## config.mk

```make
export PLATFORM = ihp-sg13g2
export DESIGN_NAME = id_ex_stage
export DESIGN_NICKNAME = d
export VERILOG_FILES = /design/src/rtl/id_ex_stage_pkg.sv /design/src/rtl/id_ex_stage_hazard_detect.sv /design/src/rtl/id_ex_stage.sv
export SDC_FILE = /design/constraint.sdc
export NUM_CORES = 1
export LEC_CHECK = 0
export CAP_MARGIN = 20
export CELL_PAD_IN_SITES_DETAIL_PLACEMENT = 0
export CELL_PAD_IN_SITES_GLOBAL_PLACEMENT = 1
export CORE_UTILIZATION = 48
export DETAILED_ROUTE_END_ITERATION = 6
export DONT_BUFFER_PORTS = 1
export PLACE_DENSITY_LB_ADDON = 0.15
export SLEW_MARGIN = 20
export SYNTH_ARGS = -nofsm -noshare
export SYNTH_HDL_FRONTEND = slang
export SYNTH_SLANG_ARGS = --single-unit
```

## constraint.sdc

```tcl
create_clock -name clk -period 1.65 [get_ports clk]
set_input_delay 0 -clock clk [delete_from_list [all_inputs] [get_ports clk]]
set_output_delay 0 -clock clk [all_outputs]
set_load 0.1 [all_outputs]
```

## src/rtl/id_ex_stage_pkg.sv

```systemverilog
// Shared constants and types for the ID/EX stage: default widths, the decoded
// control-bit bundle and its bubble encoding.
package id_ex_stage_pkg;

  localparam int XLEN_DEFAULT           = 32;
  localparam int REG_ADDR_WIDTH_DEFAULT = 5;
  localparam int CNT_WIDTH_DEFAULT      = 16;
  localparam int CTRL_WIDTH             = 6;
  localparam int NUM_EVENT_CNT          = 2;

  // Bit order, MSB first: {ALUSrc, MemtoReg, RegWrite, MemRead, MemWrite, Branch}
  typedef struct packed {
    logic alu_src;
    logic memto_reg;
    logic reg_write;
    logic mem_read;
    logic mem_write;
    logic branch;
  } ctrl_t;

  localparam ctrl_t CTRL_BUBBLE = '0;

  // Event counter slots
  localparam int CNT_STALL = 0;
  localparam int CNT_FLUSH = 1;

endpackage

```

## src/rtl/id_ex_stage_hazard_detect.sv

```systemverilog
// Load-use hazard comparator: a load sitting in EX whose destination is read
// by the instruction in ID forces a one-cycle stall.
module id_ex_stage_hazard_detect #(
  parameter int REG_ADDR_WIDTH = 5
) (
  input  logic                      ex_valid,
  input  logic                      ex_mem_read,
  input  logic [REG_ADDR_WIDTH-1:0] ex_rd,
  input  logic                      id_valid,
  input  logic [REG_ADDR_WIDTH-1:0] id_rs1,
  input  logic [REG_ADDR_WIDTH-1:0] id_rs2,
  output logic                      hazard_stall
);

  logic rd_nonzero;
  logic rs_match;

  assign rd_nonzero = (ex_rd != '0);
  // rs2 is compared regardless of instruction format; a spurious stall is
  // cheaper than decoding the format here.
  assign rs_match   = (ex_rd == id_rs1) || (ex_rd == id_rs2);

  assign hazard_stall = ex_valid & ex_mem_read & rd_nonzero & id_valid & rs_match;

endmodule

```

## src/rtl/id_ex_stage.sv

```systemverilog
// ID/EX pipeline register with load-use stall generation, bubble insertion on
// stall or EX flush, and saturating stall/flush event counters.
module id_ex_stage
  import id_ex_stage_pkg::*;
#(
  parameter int XLEN           = XLEN_DEFAULT,
  parameter int REG_ADDR_WIDTH = REG_ADDR_WIDTH_DEFAULT,
  parameter int CNT_WIDTH      = CNT_WIDTH_DEFAULT
) (
  input  logic                      clk,
  input  logic                      rst,
  input  logic                      id_valid,
  input  logic                      id_ALUSrc,
  input  logic                      id_MemtoReg,
  input  logic                      id_RegWrite,
  input  logic                      id_MemRead,
  input  logic                      id_MemWrite,
  input  logic                      id_Branch,
  input  logic [XLEN-1:0]           id_pc,
  input  logic [XLEN-1:0]           id_rs1_data,
  input  logic [XLEN-1:0]           id_rs2_data,
  input  logic [XLEN-1:0]           id_imm,
  input  logic [REG_ADDR_WIDTH-1:0] id_rs1,
  input  logic [REG_ADDR_WIDTH-1:0] id_rs2,
  input  logic [REG_ADDR_WIDTH-1:0] id_rd,
  input  logic [3:0]                id_funct,
  input  logic                      ex_flush,
  output logic                      hazard_stall,
  output logic                      pc_write,
  output logic                      if_id_write,
  output logic                      ex_valid,
  output logic                      ex_ALUSrc,
  output logic                      ex_MemtoReg,
  output logic                      ex_RegWrite,
  output logic                      ex_MemRead,
  output logic                      ex_MemWrite,
  output logic                      ex_Branch,
  output logic [XLEN-1:0]           ex_pc,
  output logic [XLEN-1:0]           ex_rs1_data,
  output logic [XLEN-1:0]           ex_rs2_data,
  output logic [XLEN-1:0]           ex_imm,
  output logic [REG_ADDR_WIDTH-1:0] ex_rs1,
  output logic [REG_ADDR_WIDTH-1:0] ex_rs2,
  output logic [REG_ADDR_WIDTH-1:0] ex_rd,
  output logic [3:0]                ex_funct,
  output logic [CNT_WIDTH-1:0]      stall_count,
  output logic [CNT_WIDTH-1:0]      flush_count
);

  localparam logic [CNT_WIDTH-1:0] CNT_ONE = 1;

  ctrl_t                      id_ctrl;
  logic                       insert_bubble;

  logic                       ex_valid_reg,  ex_valid_next;
  ctrl_t                      ex_ctrl_reg,   ex_ctrl_next;
  logic [XLEN-1:0]            ex_pc_reg,     ex_pc_next;
  logic [XLEN-1:0]            ex_rs1_data_reg, ex_rs1_data_next;
  logic [XLEN-1:0]            ex_rs2_data_reg, ex_rs2_data_next;
  logic [XLEN-1:0]            ex_imm_reg,    ex_imm_next;
  logic [REG_ADDR_WIDTH-1:0]  ex_rs1_reg,    ex_rs1_next;
  logic [REG_ADDR_WIDTH-1:0]  ex_rs2_reg,    ex_rs2_next;
  logic [REG_ADDR_WIDTH-1:0]  ex_rd_reg,     ex_rd_next;
  logic [3:0]                 ex_funct_reg,  ex_funct_next;

  logic [NUM_EVENT_CNT-1:0]   cnt_event;
  logic [CNT_WIDTH-1:0]       cnt_reg [NUM_EVENT_CNT];

  assign id_ctrl = {id_ALUSrc, id_MemtoReg, id_RegWrite, id_MemRead, id_MemWrite, id_Branch};

  id_ex_stage_hazard_detect #(
    .REG_ADDR_WIDTH (REG_ADDR_WIDTH)
  ) u_hazard_detect (
    .ex_valid     (ex_valid_reg),
    .ex_mem_read  (ex_ctrl_reg.mem_read),
    .ex_rd        (ex_rd_reg),
    .id_valid     (id_valid),
    .id_rs1       (id_rs1),
    .id_rs2       (id_rs2),
    .hazard_stall (hazard_stall)
  );

  // During a flush the PC mux takes the branch redirect over pc_write, so the
  // stall is allowed to keep pc_write low in that cycle.
  assign pc_write      = ~hazard_stall;
  assign if_id_write   = ~hazard_stall;
  assign insert_bubble = ex_flush | hazard_stall;

  always_comb begin
    ex_valid_next    = 1'b0;
    ex_ctrl_next     = CTRL_BUBBLE;
    ex_pc_next       = '0;
    ex_rs1_data_next = '0;
    ex_rs2_data_next = '0;
    ex_imm_next      = '0;
    ex_rs1_next      = '0;
    ex_rs2_next      = '0;
    ex_rd_next       = '0;
    ex_funct_next    = '0;
    if (!insert_bubble) begin
      ex_valid_next    = id_valid;
      ex_ctrl_next     = id_valid ? id_ctrl : CTRL_BUBBLE;
      ex_pc_next       = id_pc;
      ex_rs1_data_next = id_rs1_data;
      ex_rs2_data_next = id_rs2_data;
      ex_imm_next      = id_imm;
      ex_rs1_next      = id_rs1;
      ex_rs2_next      = id_rs2;
      ex_rd_next       = id_rd;
      ex_funct_next    = id_funct;
    end
  end

  always_ff @(posedge clk) begin
    if (rst) begin
      ex_valid_reg    <= 1'b0;
      ex_ctrl_reg     <= CTRL_BUBBLE;
      ex_pc_reg       <= '0;
      ex_rs1_data_reg <= '0;
      ex_rs2_data_reg <= '0;
      ex_imm_reg      <= '0;
      ex_rs1_reg      <= '0;
      ex_rs2_reg      <= '0;
      ex_rd_reg       <= '0;
      ex_funct_reg    <= '0;
    end else begin
      ex_valid_reg    <= ex_valid_next;
      ex_ctrl_reg     <= ex_ctrl_next;
      ex_pc_reg       <= ex_pc_next;
      ex_rs1_data_reg <= ex_rs1_data_next;
      ex_rs2_data_reg <= ex_rs2_data_next;
      ex_imm_reg      <= ex_imm_next;
      ex_rs1_reg      <= ex_rs1_next;
      ex_rs2_reg      <= ex_rs2_next;
      ex_rd_reg       <= ex_rd_next;
      ex_funct_reg    <= ex_funct_next;
    end
  end

  // A stall that coincides with a flush is not a stall: the flush bubble wins.
  assign cnt_event[CNT_STALL] = hazard_stall & ~ex_flush;
  assign cnt_event[CNT_FLUSH] = ex_flush;

  generate
    for (genvar gi = 0; gi < NUM_EVENT_CNT; gi++) begin : g_event_cnt
      always_ff @(posedge clk) begin
        if (rst) begin
          cnt_reg[gi] <= '0;
        end else if (cnt_event[gi] && (cnt_reg[gi] != '1)) begin
          cnt_reg[gi] <= cnt_reg[gi] + CNT_ONE;
        end
      end
    end
  endgenerate

  assign stall_count = cnt_reg[CNT_STALL];
  assign flush_count = cnt_reg[CNT_FLUSH];

  assign ex_valid    = ex_valid_reg;
  assign ex_ALUSrc   = ex_ctrl_reg.alu_src;
  assign ex_MemtoReg = ex_ctrl_reg.memto_reg;
  assign ex_RegWrite = ex_ctrl_reg.reg_write;
  assign ex_MemRead  = ex_ctrl_reg.mem_read;
  assign ex_MemWrite = ex_ctrl_reg.mem_write;
  assign ex_Branch   = ex_ctrl_reg.branch;
  assign ex_pc       = ex_pc_reg;
  assign ex_rs1_data = ex_rs1_data_reg;
  assign ex_rs2_data = ex_rs2_data_reg;
  assign ex_imm      = ex_imm_reg;
  assign ex_rs1      = ex_rs1_reg;
  assign ex_rs2      = ex_rs2_reg;
  assign ex_rd       = ex_rd_reg;
  assign ex_funct    = ex_funct_reg;

endmodule

```

Word-level counts from Yosys, hierarchy flattened

Memory sizes are Yosys's and may differ from the RTL's.
Cells that the tools add are included.

Register bits after elaboration: 154
Bits in latches: 0
Memory bits (writable): 32
ROM bits: 0
Input port bits: 157
Output and inout bits: 189
Word-level logic and storage cells: 49
Memories kept: 1

Memories:

| name    | depth | width | rd ports | clocked after Yosys merged registers in | write ports | line              | text |
|---|---|---|---|---|---|---|---|
| cnt_reg | 2     | 16    | 2        | 0                                       | 2           | id_ex_stage.sv:67 | `logic [CNT_WIDTH-1:0] cnt_reg [NUM_EVENT_CNT];` |

Add/subtract/negate cells: 2
Multipliers: 0
Divide/modulo/power cells: 0
$lt $le $gt $ge: 0
Equality and inequality tests: 4
Shifts and indexed selects: 0
Muxes and demuxes: 10
Bitwise operators: 11
Reductions and logical operators: 6

Operators by type and width:

| kind                    | count |
|---|---|
| $add A16 B1 Y16 const B | 2 |
| $mux W16                | 2 |
| $ne A16 B16 Y1 const B  | 2 |
| $eq A5 B5 Y1            | 2 |
| $mux W1                 | 8 |
| $and A1 B1 Y1           | 5 |
| $reduce_bool A5 Y1      | 1 |
| $not A1 Y1              | 3 |
| $or A1 B1 Y1            | 3 |
| $reduce_or A3 Y1        | 1 |
| $logic_and A1 B1 Y1     | 2 |
| $reduce_or A2 Y1        | 1 |
| $logic_or A1 B1 Y1      | 1 |

Logic depth before layout (Yosys ltp)

Gate-level depths: netlist of the first run.

Depth after elaboration: 10
Gate-level depth with buffers: 8
Gate-level depth less buffers: 7

By module

A second synthesis of the first run with hierarchy kept.

Cell total of the unflattened synthesis: 553
Area total of the unflattened synthesis: 12,617.3 µm²

By module, submodules not included:

| module                    | instances | cells an instance | area an instance (µm²) | sequential area each (µm²) |
|---|---|---|---|---|
| id_ex_stage               | 1         | 535               | 12,381.5               | 9,111.9 |
| id_ex_stage_hazard_detect | 1         | 18                | 235.9                  | 0.0 |

Least setup slack after synthesis of the first run

OpenSTA, ideal clock, no wires.

Kind: register to register
Start point: reg ex_rd_reg[4], in the netlist ex_rd[4]
End point: mem cnt_reg[0][15] (netlist bit)
Library setup time: 0.126 ns
Data arrival time: 2.639 ns
Required time: 1.524 ns
Slack: -1.115 ns
Stages on the path, launching flop included: 8
Path buffers: 0
Clock period less this slack: 2.765 ns
Cell sequence: dfrbpq_1 nor4_1 nand2b_1 nand4_1 nor2_1 inv_1 or4_1 a21oi_1

RTL lines:

| element                  | line               | text |
|---|---|---|
| start: declaration       | id_ex_stage.sv:63  | `logic [REG_ADDR_WIDTH-1:0] ex_rd_reg, ex_rd_next;` |
| start signal: assignment | id_ex_stage.sv:135 | `ex_rd_reg <= ex_rd_next;` |
| end: declaration         | id_ex_stage.sv:67  |  |

Final worst setup path of the first run

Start point: reg ex_rd_reg[4], in the netlist ex_rd[4]
End point: reg ex_pc_reg[23], in the netlist ex_pc[23]

Word-level cells in the longest chain between the ends: 6
Elaborated cells between the ends (all ways): 9
Classes of those cells: 2 x eq/ne; 4 x bitwise; 3 x reduce/logical

Ends and longest elaborated chain:

| element                        | line                            | text |
|---|---|---|
| $reduce_bool A5 Y1             | id_ex_stage_hazard_detect.sv:18 | `assign rd_nonzero = (ex_rd != '0);` |
| $and A1 B1 Y1 (2 in a row)     | id_ex_stage_hazard_detect.sv:23 | `assign hazard_stall = ex_valid & ex_mem_read & rd_nonzero & id_valid & rs_match;` |
| $and A1 B1 Y1 (*)              | id_ex_stage_hazard_detect.sv:23 |  |
| $or A1 B1 Y1 (*)               | id_ex_stage.sv:87               | `assign insert_bubble = ex_flush \| hazard_stall;` |
| $reduce_or A2 Y1 (no line) (*) | --                              |  |
| end signal: assignment         | id_ex_stage.sv:129              | `ex_pc_reg <= ex_pc_next;` |
| end: declaration               | id_ex_stage.sv:57               | `logic [XLEN-1:0] ex_pc_reg, ex_pc_next;` |

Mark *: on every way between the ends. The rest lies on a longest branch, timed or not.
A chain may end at the register's enable or synchronous reset.

==> metrics.csv, run 1 <==
metric,value,unit
largest family of logic cells by synthesized area,simple AND/OR/NAND/NOR gates,
largest net degree at the start of global routing,25,
Compound-Gate Fraction of Synth Area,2.576,%
vias in the first global route,5146,
Non-Filler Instances,992,
grt ovf,0,
CTS Root Cell,buf_8,
H-tree Lvls,5,
startpoint type of the worst setup path,register,
LEAKAGE,0.6099,uW
most common library cell in the layout ignoring fill and taps,tiehi,
clock period minus final worst setup slack,1.471,ns
gp weighted congestion,0.6343,
fill count,1004,
CP required,1.90,ns
starting density of the core,48.70,%
final WL,32490,um
crit end category,register,
CP Cell Sequence,nor4_2 > nand2b_1 > nand4_1 > nor2_2 > nor2_1 > buf_1 > buf_2 > buf_1 > and2_1,
"Setup Fix Bufs, Post-CTS",0,
Slew @ Worst Pin,0.5252,ns
gr usage total,11.12,%
initial antenna violation count,0,
"CTS clk-pin slew, worst paths",0.03,ns
Worst Hold Class,input port to register,
Reg area,9139,um^2
cells after synthesis,534,
Peak Freq,0.6800,GHz
Die X,195.7,um
final period utilization,89.12,%
core area,25450,um^2
setup violators final,0,
CP dominant cell by count,buf_1,
antenna cells,0,
fraction of layout cells with a size suffix above 1,7.762,%
DIE AREA,38300,um^2
CP arrival,1.72,ns
Die Y,195.7,um
slowest CP cell,dfrbpq_2,
max-cap viol count,0,
# IOs,346,
Fin. Hold Viols,0,
area of placed instances,14190,um^2
XOR/XNOR Fraction of Synth Area,2.927,%
fin util,72.11,%
Max VDD drop,8.502,mV
first-pass GRT wire length,45760,um
wl on Metal2,18360,um
Area Growth Syn to Fin,48.05,%
most frequent cells in the layout,"tiehi, dfrbpq_1, dlygate4sd3_1, and2_1, buf_1",
area occupied by multi-input gates,3030,um^2
Clock Latency Late Sink,0.38,ns
Worst Clk Skew,0.008654,ns
max-slew violation total from the final report,0,
DRC,0,
post-synthesis area per instance,23.21,um^2
status,"complete, but fails checks",
Wirelength per Cell,32.75,um
Cell Pwr Density,633.4,nW/um^2
pins over their fanout limit,1,
TritonCTS Buffers,49,
worst path bufs/invs,3,
# nets final,1141,
Slew HR,79.05,%
routed via count,5079,
Worst path max stage delay,0.21,ns
"Cell Area, Synth",12400,um^2
sequential share of the synthesized area,73.51,%
antenna-violating nets left,0,
"delay-heaviest family, CP",simple AND/OR/NAND/NOR gates,
clock sinks,186,
drt pass-1 iters,4,
n_taps,0,
DP HPWL,22250,um
DR WL Metal3,13030,um
Seq cells post-synth,186,
Metal4 wire len,1101,um
Iteration-0 DRC Markers,274,
failing checks,max-fanout violations,
final instance area,18350,um^2
Placed Cells,772,
yosys warns,1,
simple-gate share of the synthesized area,18.53,%
Cell Rows,42,
clk buf depth,3,
unrepaired setup endpoints after global routing,false,
CP Max Fanout,8,
CTS tree,done,
Port Buffers,0,
unique cell type count in the Yosys netlist,31,
Avg Vias per Cell,5.120,
multiplexer share of the synthesized area,0.2927,%
critical path class,register to register,
## cells in the mapped netlist
cell type | n | area, um^2
nand3_1 | 10 | 90.72
nor2b_2 | 1 | 12.70
inv_1 | 14 | 76.20
and3_1 | 3 | 38.10
and2_1 | 155 | 1406
and4_1 | 2 | 29.03
tiehi | 1 | 7.258
a221oi_1 | 1 | 14.52
a21o_1 | 11 | 139.7
nor2_1 | 31 | 225.0
nor4_1 | 3 | 32.66
dfrbpq_1 | 186 | 9112
mux2_1 | 2 | 36.29
buf_8 | 1 | 23.59
or2_1 | 4 | 36.29
xnor2_1 | 9 | 130.6
nand4_1 | 8 | 87.09
or4_2 | 1 | 16.33
nor3_2 | 1 | 16.33
xor2_1 | 16 | 232.2
a21oi_1 | 11 | 99.79
buf_1 | 21 | 152.4
o21ai_1 | 6 | 54.43
nand3b_1 | 3 | 38.10
a22oi_1 | 1 | 10.85
or4_1 | 1 | 14.52
nand2_1 | 12 | 87.09
nand2b_1 | 7 | 63.50
or3_1 | 1 | 12.70
nor3_1 | 10 | 90.72
buf_2 | 1 | 9.072
## routing by layer
metal / up-vias / part of all wire (%) / global-route usage, %
Metal5: - / 0.015 / 0
Metal4: 4 / 3.4 / 0.4633
Metal3: 113 / 40 / 15.43
Metal2: 2374 / 57 / 30.37
Metal1: 2588 / - / -
## worst paths after layout
kind | from | end | slack (ns) | cells after the start
worst max-delay path | ex_rd[4] | ex_pc[23] | 0.18 | 9
worst min-delay path | id_imm[3] | ex_imm[3] | 0.09 | 2
worst max register to register | ex_rd[4] | ex_pc[23] | 0.18 | 9
worst min register to register | cnt_reg[0][15] | cnt_reg[0][15] | 0.32 | 2
## final cells by class
| type | count | area share [%] |
|---|---|---|
| timing repair buffer | 237 | 17.36 |
| clock inverter | 6 | 0.1780 |
| sequential | 186 | 49.80 |
| tie | 186 | 7.355 |
| inverter | 14 | 0.4449 |
| clock buffer | 53 | 8.354 |
| multi-input combinational | 310 | 16.51 |
## worst register-to-register path, stage by stage, from the launching register on
cell	delay [ns]
dfrbpq_2	0.21
nor4_2	0.16
nand2b_1	0.10
nand4_1	0.10
nor2_2	0.05
nor2_1	0.12
buf_1	0.19
buf_2	0.16
buf_1	0.15
and2_1	0.12
## timing repair
action,in CTS,in global routing
hold buffers,157,0
setup endpoints to repair,0,1
gates resized for setup,0,1
hold endpoints to repair,186,0
## where the power goes
| group | switching, uW | total (uW) | internal [uW] |
|---|---|---|---|
| Clock | 1420 | 4330 | 2910 |
| Sequential | 518 | 6790 | 6270 |
| Combinational | 222 | 501 | 279 |
| Total | 2160 | 11600 | 9470 |
## through the flow
stage / hold WS (ns) / power, uW / setup WS, ns / setup TNS (ns)
after floorplan: 0.08653 / 6996 / -0.1204 / -9.462
after global placement: 0.06642 / 7062 / 0.2475 / 0
after detailed placement: 0.06728 / 7068 / 0.2061 / 0
after CTS: 0.05251 / 11610 / 0.05111 / 0
after global routing: 0.05669 / 11920 / 0.05440 / 0
final: 0.08573 / 11620 / 0.1795 / 0
## cell families (layout without fill, tap and decap cells)
family / count (synthesis) / after routing
muxes: 2 / 2
AOI/OAI and AO/OA: 30 / 30
DFF: 186 / 186
and+or+nand+nor: 253 / 253
xor gates and xnor gates: 25 / 25
buffers and inverters: 37 / 310
other: 1 / 186
No activity file was read; power rests on OpenSTA's default activity.
==> inputs of run 2 (changes only) <==
--- a/config.mk
+++ b/config.mk
@@ -8,6 +8,8 @@
 export CAP_MARGIN = 20
 export CELL_PAD_IN_SITES_DETAIL_PLACEMENT = 0
 export CELL_PAD_IN_SITES_GLOBAL_PLACEMENT = 1
+export CORE_ASPECT_RATIO = 0.5
+export CORE_MARGIN = 20
 export CORE_UTILIZATION = 48
 export DETAILED_ROUTE_END_ITERATION = 6
 export DONT_BUFFER_PORTS = 1
==> metrics.csv, run 2 (synthesis results as in run 1) <==
metric,value,unit
hold path depth,2,
fraction of layout cells with a size suffix above 1,7.669,%
CP Cell Sequence,xor2_1 > nor3_1 > a22oi_1 > nor2_2 > buf_1 > inv_4 > buf_1,
final period utilization,92.51,%
max-cap viol count,0,
fill count,993,
Cell Rows,29,
Port Buffers,0,
Slew @ Worst Pin,0.5265,ns
drt pass-1 iters,4,
Max VDD drop,9.818,mV
DRC,0,
DIE AREA,41060,um^2
DP Worst Slack,0.2203,ns
DP HPWL,23000,um
Worst Hold Class,input port to register,
CP dominant cell by count,buf_1,
TritonCTS Buffers,49,
switch share,18.77,%
# IOs,346,
CP required,1.65,ns
Cell Pwr Density,635.0,nW/um^2
unrepaired setup endpoints after global routing,false,
first-pass GRT wire length,46270,um
core area,24890,um^2
antenna cells,0,
clock share of power,37.3,%
most frequent cells in the layout,"tiehi, dfrbpq_1, dlygate4sd3_1, and2_1, buf_1",
clock sinks,186,
n_taps,0,
status,"complete, but fails checks",
"CTS clk-pin slew, worst paths",0.03,ns
GR Util Metal2,32.25,%
# nets final,1142,
crit end category,output pin,
slowest CP cell,buf_1,
global route hottest layer,Metal2,
Area Growth Syn to Fin,47.86,%
Fin. Hold Viols,0,
Reg power frac,58.4,%
H-tree Lvls,5,
gp weighted congestion,0.6225,
CP Max Fanout,6,
overall power,11640,uW
grt ovf,0,
fin util,73.65,%
vias in the first global route,5092,
worst hold endpoint,ex_rs1_data[11],
most common library cell in the layout ignoring fill and taps,tiehi,
Die Y,153.6,um
Final WS setup,0.1235,ns
routed via count,5134,
startpoint type of the worst setup path,register,
Worst Clk Skew,0.01731,ns
Wirelength per Cell,33.58,um
Peak Freq,0.6551,GHz
gr usage total,10.44,%
Worst R2R Setup Slack,0.19,ns
Internal,9453,uW
Placed Cells,773,
Slew HR,79.00,%
Clock Latency Late Sink,0.37,ns
Worst path max stage delay,0.30,ns
setup_tns,0,ns
Metal3 Usage GRT,11.76,%
Gate power share,4.3,%
pins over their fanout limit,1,
worst flop-to-flop path startpoint,ex_rd[4],
clock period minus final worst setup slack,1.526,ns
Net Sw Power,2185,uW
Avg Vias per Cell,5.181,
setup violators final,0,
clk buf depth,3,
Die X,267.3,um
max-slew violation total from the final report,0,
antenna-violating nets left,0,
HP Start,id_rs1_data[11],
starting density of the core,49.81,%
CTS tree,done,
Non-Filler Instances,991,
CP arrival,1.53,ns
Iteration-0 DRC Markers,309,
initial antenna violation count,0,
Reg2Reg Depth,7,
CTS Root Cell,buf_8,
critical path class,register to output pin,
final WL,33270,um
LEAKAGE,0.5713,uW
reg2reg end,ex_MemWrite,
GR Util Metal4,0.2991,%
largest net degree at the start of global routing,25,
failing checks,max-fanout violations,
-- run 2: cell count changes in the layout (fill, tap and decap cells not counted) --
| cell | before | now |
|---|---|---|
| buf_8 | 35 | 34 |
-- run 2: per-layer routing --
layer	vias up	wire [um]
Metal5	-	41
Metal4	2	1085
Metal3	129	10280
Metal2	2412	21870
Metal1	2591	-
-- run 2: through the flow --
step	hold WS, ns	instance area [um^2]
finish	0.08209	18330
global placement	0.08478	14180
global route	0.03870	18330
floorplan	0.08653	13790
CTS	0.04482	18300
detailed placement	0.08205	14180
-- run 2: repair_timing --
action,4_1_cts,5_1_grt
hold buffers,157,0
setup endpoints to repair,0,1
hold endpoints to repair,185,0
setup buffers,0,0
gates resized for setup,0,1
-- run 2: how the worst max path moves through the flow --
stage / start / to / slack [ns] / depth (start not counted)
after global routing: ex_rd[3] / pc_write / 0.008 / 7
final: ex_rd[3] / if_id_write / 0.12 / 7
after CTS: ex_rd[2] / hazard_stall / 0.04 / 6
after global placement: ex_rd[1] / cnt_reg[0][6] / 0.29 / 7
after floorplan: ex_rd[2] / cnt_reg[0][15] / -0.12 / 7
after detailed placement: ex_rd[3] / cnt_reg[0][1] / 0.22 / 7
-- run 2: cell type report --
cell class | instances | area (um^2) | area share [%]
Clock buffer | 51 | 1519 | 8.285
Inverter | 14 | 81.65 | 0.4455
Sequential cell | 186 | 9139 | 49.86
Multi-Input combinational cell | 310 | 3030 | 16.53
Clock inverter | 6 | 32.66 | 0.1782
Tie cell | 186 | 1350 | 7.365
Timing Repair Buffer | 238 | 3177 | 17.33
-- run 2: power groups by stage --
stage | clock network [uW] | logic [uW] | registers (uW)
floorplan | 0 | 149 | 6850
global placement | 0 | 222 | 6840
detailed placement | 0 | 226 | 6850
CTS | 4350 | 474 | 6790
global route | 4560 | 537 | 6800
finish | 4340 | 501 | 6800
-- run 2: worst max-delay path, delay by kind of cell, from the launching register on --
| family | cells | cell delay, ns |
|---|---|---|
| buffers and inverters | 3 | 0.52 |
| flip-flops | 1 | 0.20 |
| AO/OA/AOI/OAI | 1 | 0.15 |
| XOR/XNOR | 1 | 0.11 |
| AND/OR/NAND/NOR | 2 | 0.19 |
==> inputs of run 3 (changes only) <==
--- a/config.mk
+++ b/config.mk
@@ -9,7 +9,7 @@
 export CELL_PAD_IN_SITES_DETAIL_PLACEMENT = 0
 export CELL_PAD_IN_SITES_GLOBAL_PLACEMENT = 1
 export CORE_ASPECT_RATIO = 0.5
-export CORE_MARGIN = 20
+export CORE_MARGIN = 24
 export CORE_UTILIZATION = 48
 export DETAILED_ROUTE_END_ITERATION = 6
 export DONT_BUFFER_PORTS = 1
==> metrics.csv, run 3 (synthesis results as in run 1) <==
metric,value,unit
status,"complete, but fails checks",
failing checks,max-fanout violations,
worst path bufs/invs,3,
clock share of power,37.4,%
Peak Freq,0.6508,GHz
Slew HR,78.49,%
final hold slack,0.09298,ns
n_taps,0,
crit end category,register,
overall power,11630,uW
CTS Root Cell,buf_8,
DRC,0,
largest net degree at the start of global routing,25,
slowest CP cell,dlygate4sd3_1,
fraction of layout cells with a size suffix above 1,7.762,%
Worst Clk Skew,0.01346,ns
pins over their fanout limit,1,
final WL,33580,um
Die Y,161.6,um
fill count,976,
Reg2Reg Depth,9,
Cell Pwr Density,634.7,nW/um^2
worst hold endpoint,ex_pc[14],
Die X,275.3,um
vias in the first global route,5166,
Worst R2R Setup Slack,0.11,ns
initial antenna violation count,0,
core area,24890,um^2
DP HPWL,24260,um
Reg area,9139,um^2
Slew @ Worst Pin,0.5393,ns
first-pass GRT wire length,46380,um
Net Sw Power,2173,uW
routed via count,5035,
Fin. Hold Viols,0,
HP Start,id_pc[14],
antenna-violating nets left,0,
Wirelength per Cell,33.85,um
clock period minus final worst setup slack,1.537,ns
Gate power share,4.2,%
clock sinks,186,
LEAKAGE,0.5729,uW
grt ovf,0,
drt pass-1 iters,4,
Port Buffers,0,
max-cap viol count,0,
most frequent cells in the layout,"tiehi, dfrbpq_1, dlygate4sd3_1, and2_1, buf_1",
Final WS setup,0.1135,ns
switch share,18.68,%
clk buf depth,3,
DP Worst Slack,0.2327,ns
Internal,9457,uW
CP arrival,1.78,ns
worst flop-to-flop path startpoint,ex_rd[3],
Reg power frac,58.4,%
area occupied by multi-input gates,3030,um^2
Clock Latency Late Sink,0.37,ns
final period utilization,93.12,%
# IOs,346,
unrepaired setup endpoints after global routing,false,
reg2reg end,cnt_reg[0][15],
antenna cells,0,
CTS tree,done,
H-tree Lvls,5,
startpoint type of the worst setup path,register,
DIE AREA,44490,um^2
most common library cell in the layout ignoring fill and taps,tiehi,
Area Growth Syn to Fin,47.82,%
Avg Vias per Cell,5.076,
TritonCTS Buffers,49,
Worst Hold Class,input port to register,
"CTS clk-pin slew, worst paths",0.03,ns
"delay-heaviest family, CP",buffers and inverters,
gp weighted congestion,0.5887,
hold path depth,2,
max-slew violation total from the final report,0,
# nets final,1142,
gr usage total,9.651,%
"Setup Fix Bufs, Post-CTS",0,
CP Max Fanout,6,
Max VDD drop,8.732,mV
starting density of the core,49.81,%
CP Cell Sequence,xor2_1 > nor3_1 > a22oi_1 > nor2_2 > buf_2 > inv_4 > or4_1 > a21oi_1 > dlygate4sd3_1,
Cell Rows,29,
setup violators final,0,
CP required,1.89,ns
Iteration-0 DRC Markers,354,
critical path class,register to register,
Worst path max stage delay,0.37,ns
setup_tns,0,ns
fin util,73.62,%
## run 3: area by class of cell
type | count | area share [%]
timing repair buffer | 238 | 17.27
tie | 186 | 7.367
inverter | 14 | 0.4456
clock inverter | 6 | 0.1782
sequential | 186 | 49.88
multi-input combinational | 310 | 16.54
clock buffer | 52 | 8.328
## run 3: how the worst max path moves through the flow
stage,to,slack [ns],depth (start not counted),from
after floorplan,cnt_reg[0][15],-0.12,7,ex_rd[2]
after global placement,ex_imm[28],0.25,9,ex_rd[4]
after detailed placement,ex_rs2_data[27],0.23,9,ex_rd[3]
after CTS,cnt_reg[0][15],0.04,9,ex_rd[3]
after global routing,cnt_reg[0][15],0.004,9,ex_rd[2]
final,cnt_reg[0][15],0.11,9,ex_rd[3]
## run 3: power by group through the flow
stage          logic [uW]  clock network (uW)  registers (uW)
4_1_cts               471                4370            6800
5_1_grt               532                4600            6800
2_1_floorplan         149                   0            6850
3_5_place_dp          223                   0            6850
6_report              491                4350            6790
3_3_place_gp          220                   0            6850
## run 3: metal layers
layer	vias up	routed length [um]	global-route usage [%]
Metal1	2583	-	-
Metal2	2359	22320	29.63
Metal3	93	10060	10.89
Metal4	0	1194	0.3910
Metal5	-	0	0
## run 3: stage by stage
stage,instances,instance area (um^2)
floorplan,719,13790
global placement,772,14160
detailed placement,772,14160
CTS,987,18290
global route,992,18320
finish,992,18320
## run 3: worst reg2reg max path, delay by kind of cell (launching register included)
kind	cells	stage delay [ns]
AO/OA/AOI/OAI	2	0.21
XOR/XNOR	1	0.11
buffers and inverters	3	0.54
flip-flops	1	0.21
AND/OR/NAND/NOR	3	0.36
## run 3: repair_timing
| action | CTS | global route |
|---|---|---|
| hold buffers | 157 | 0 |
| setup endpoints to repair | 0 | 1 |
| resized for setup | 0 | 1 |
| hold endpoints to repair | 186 | 0 |
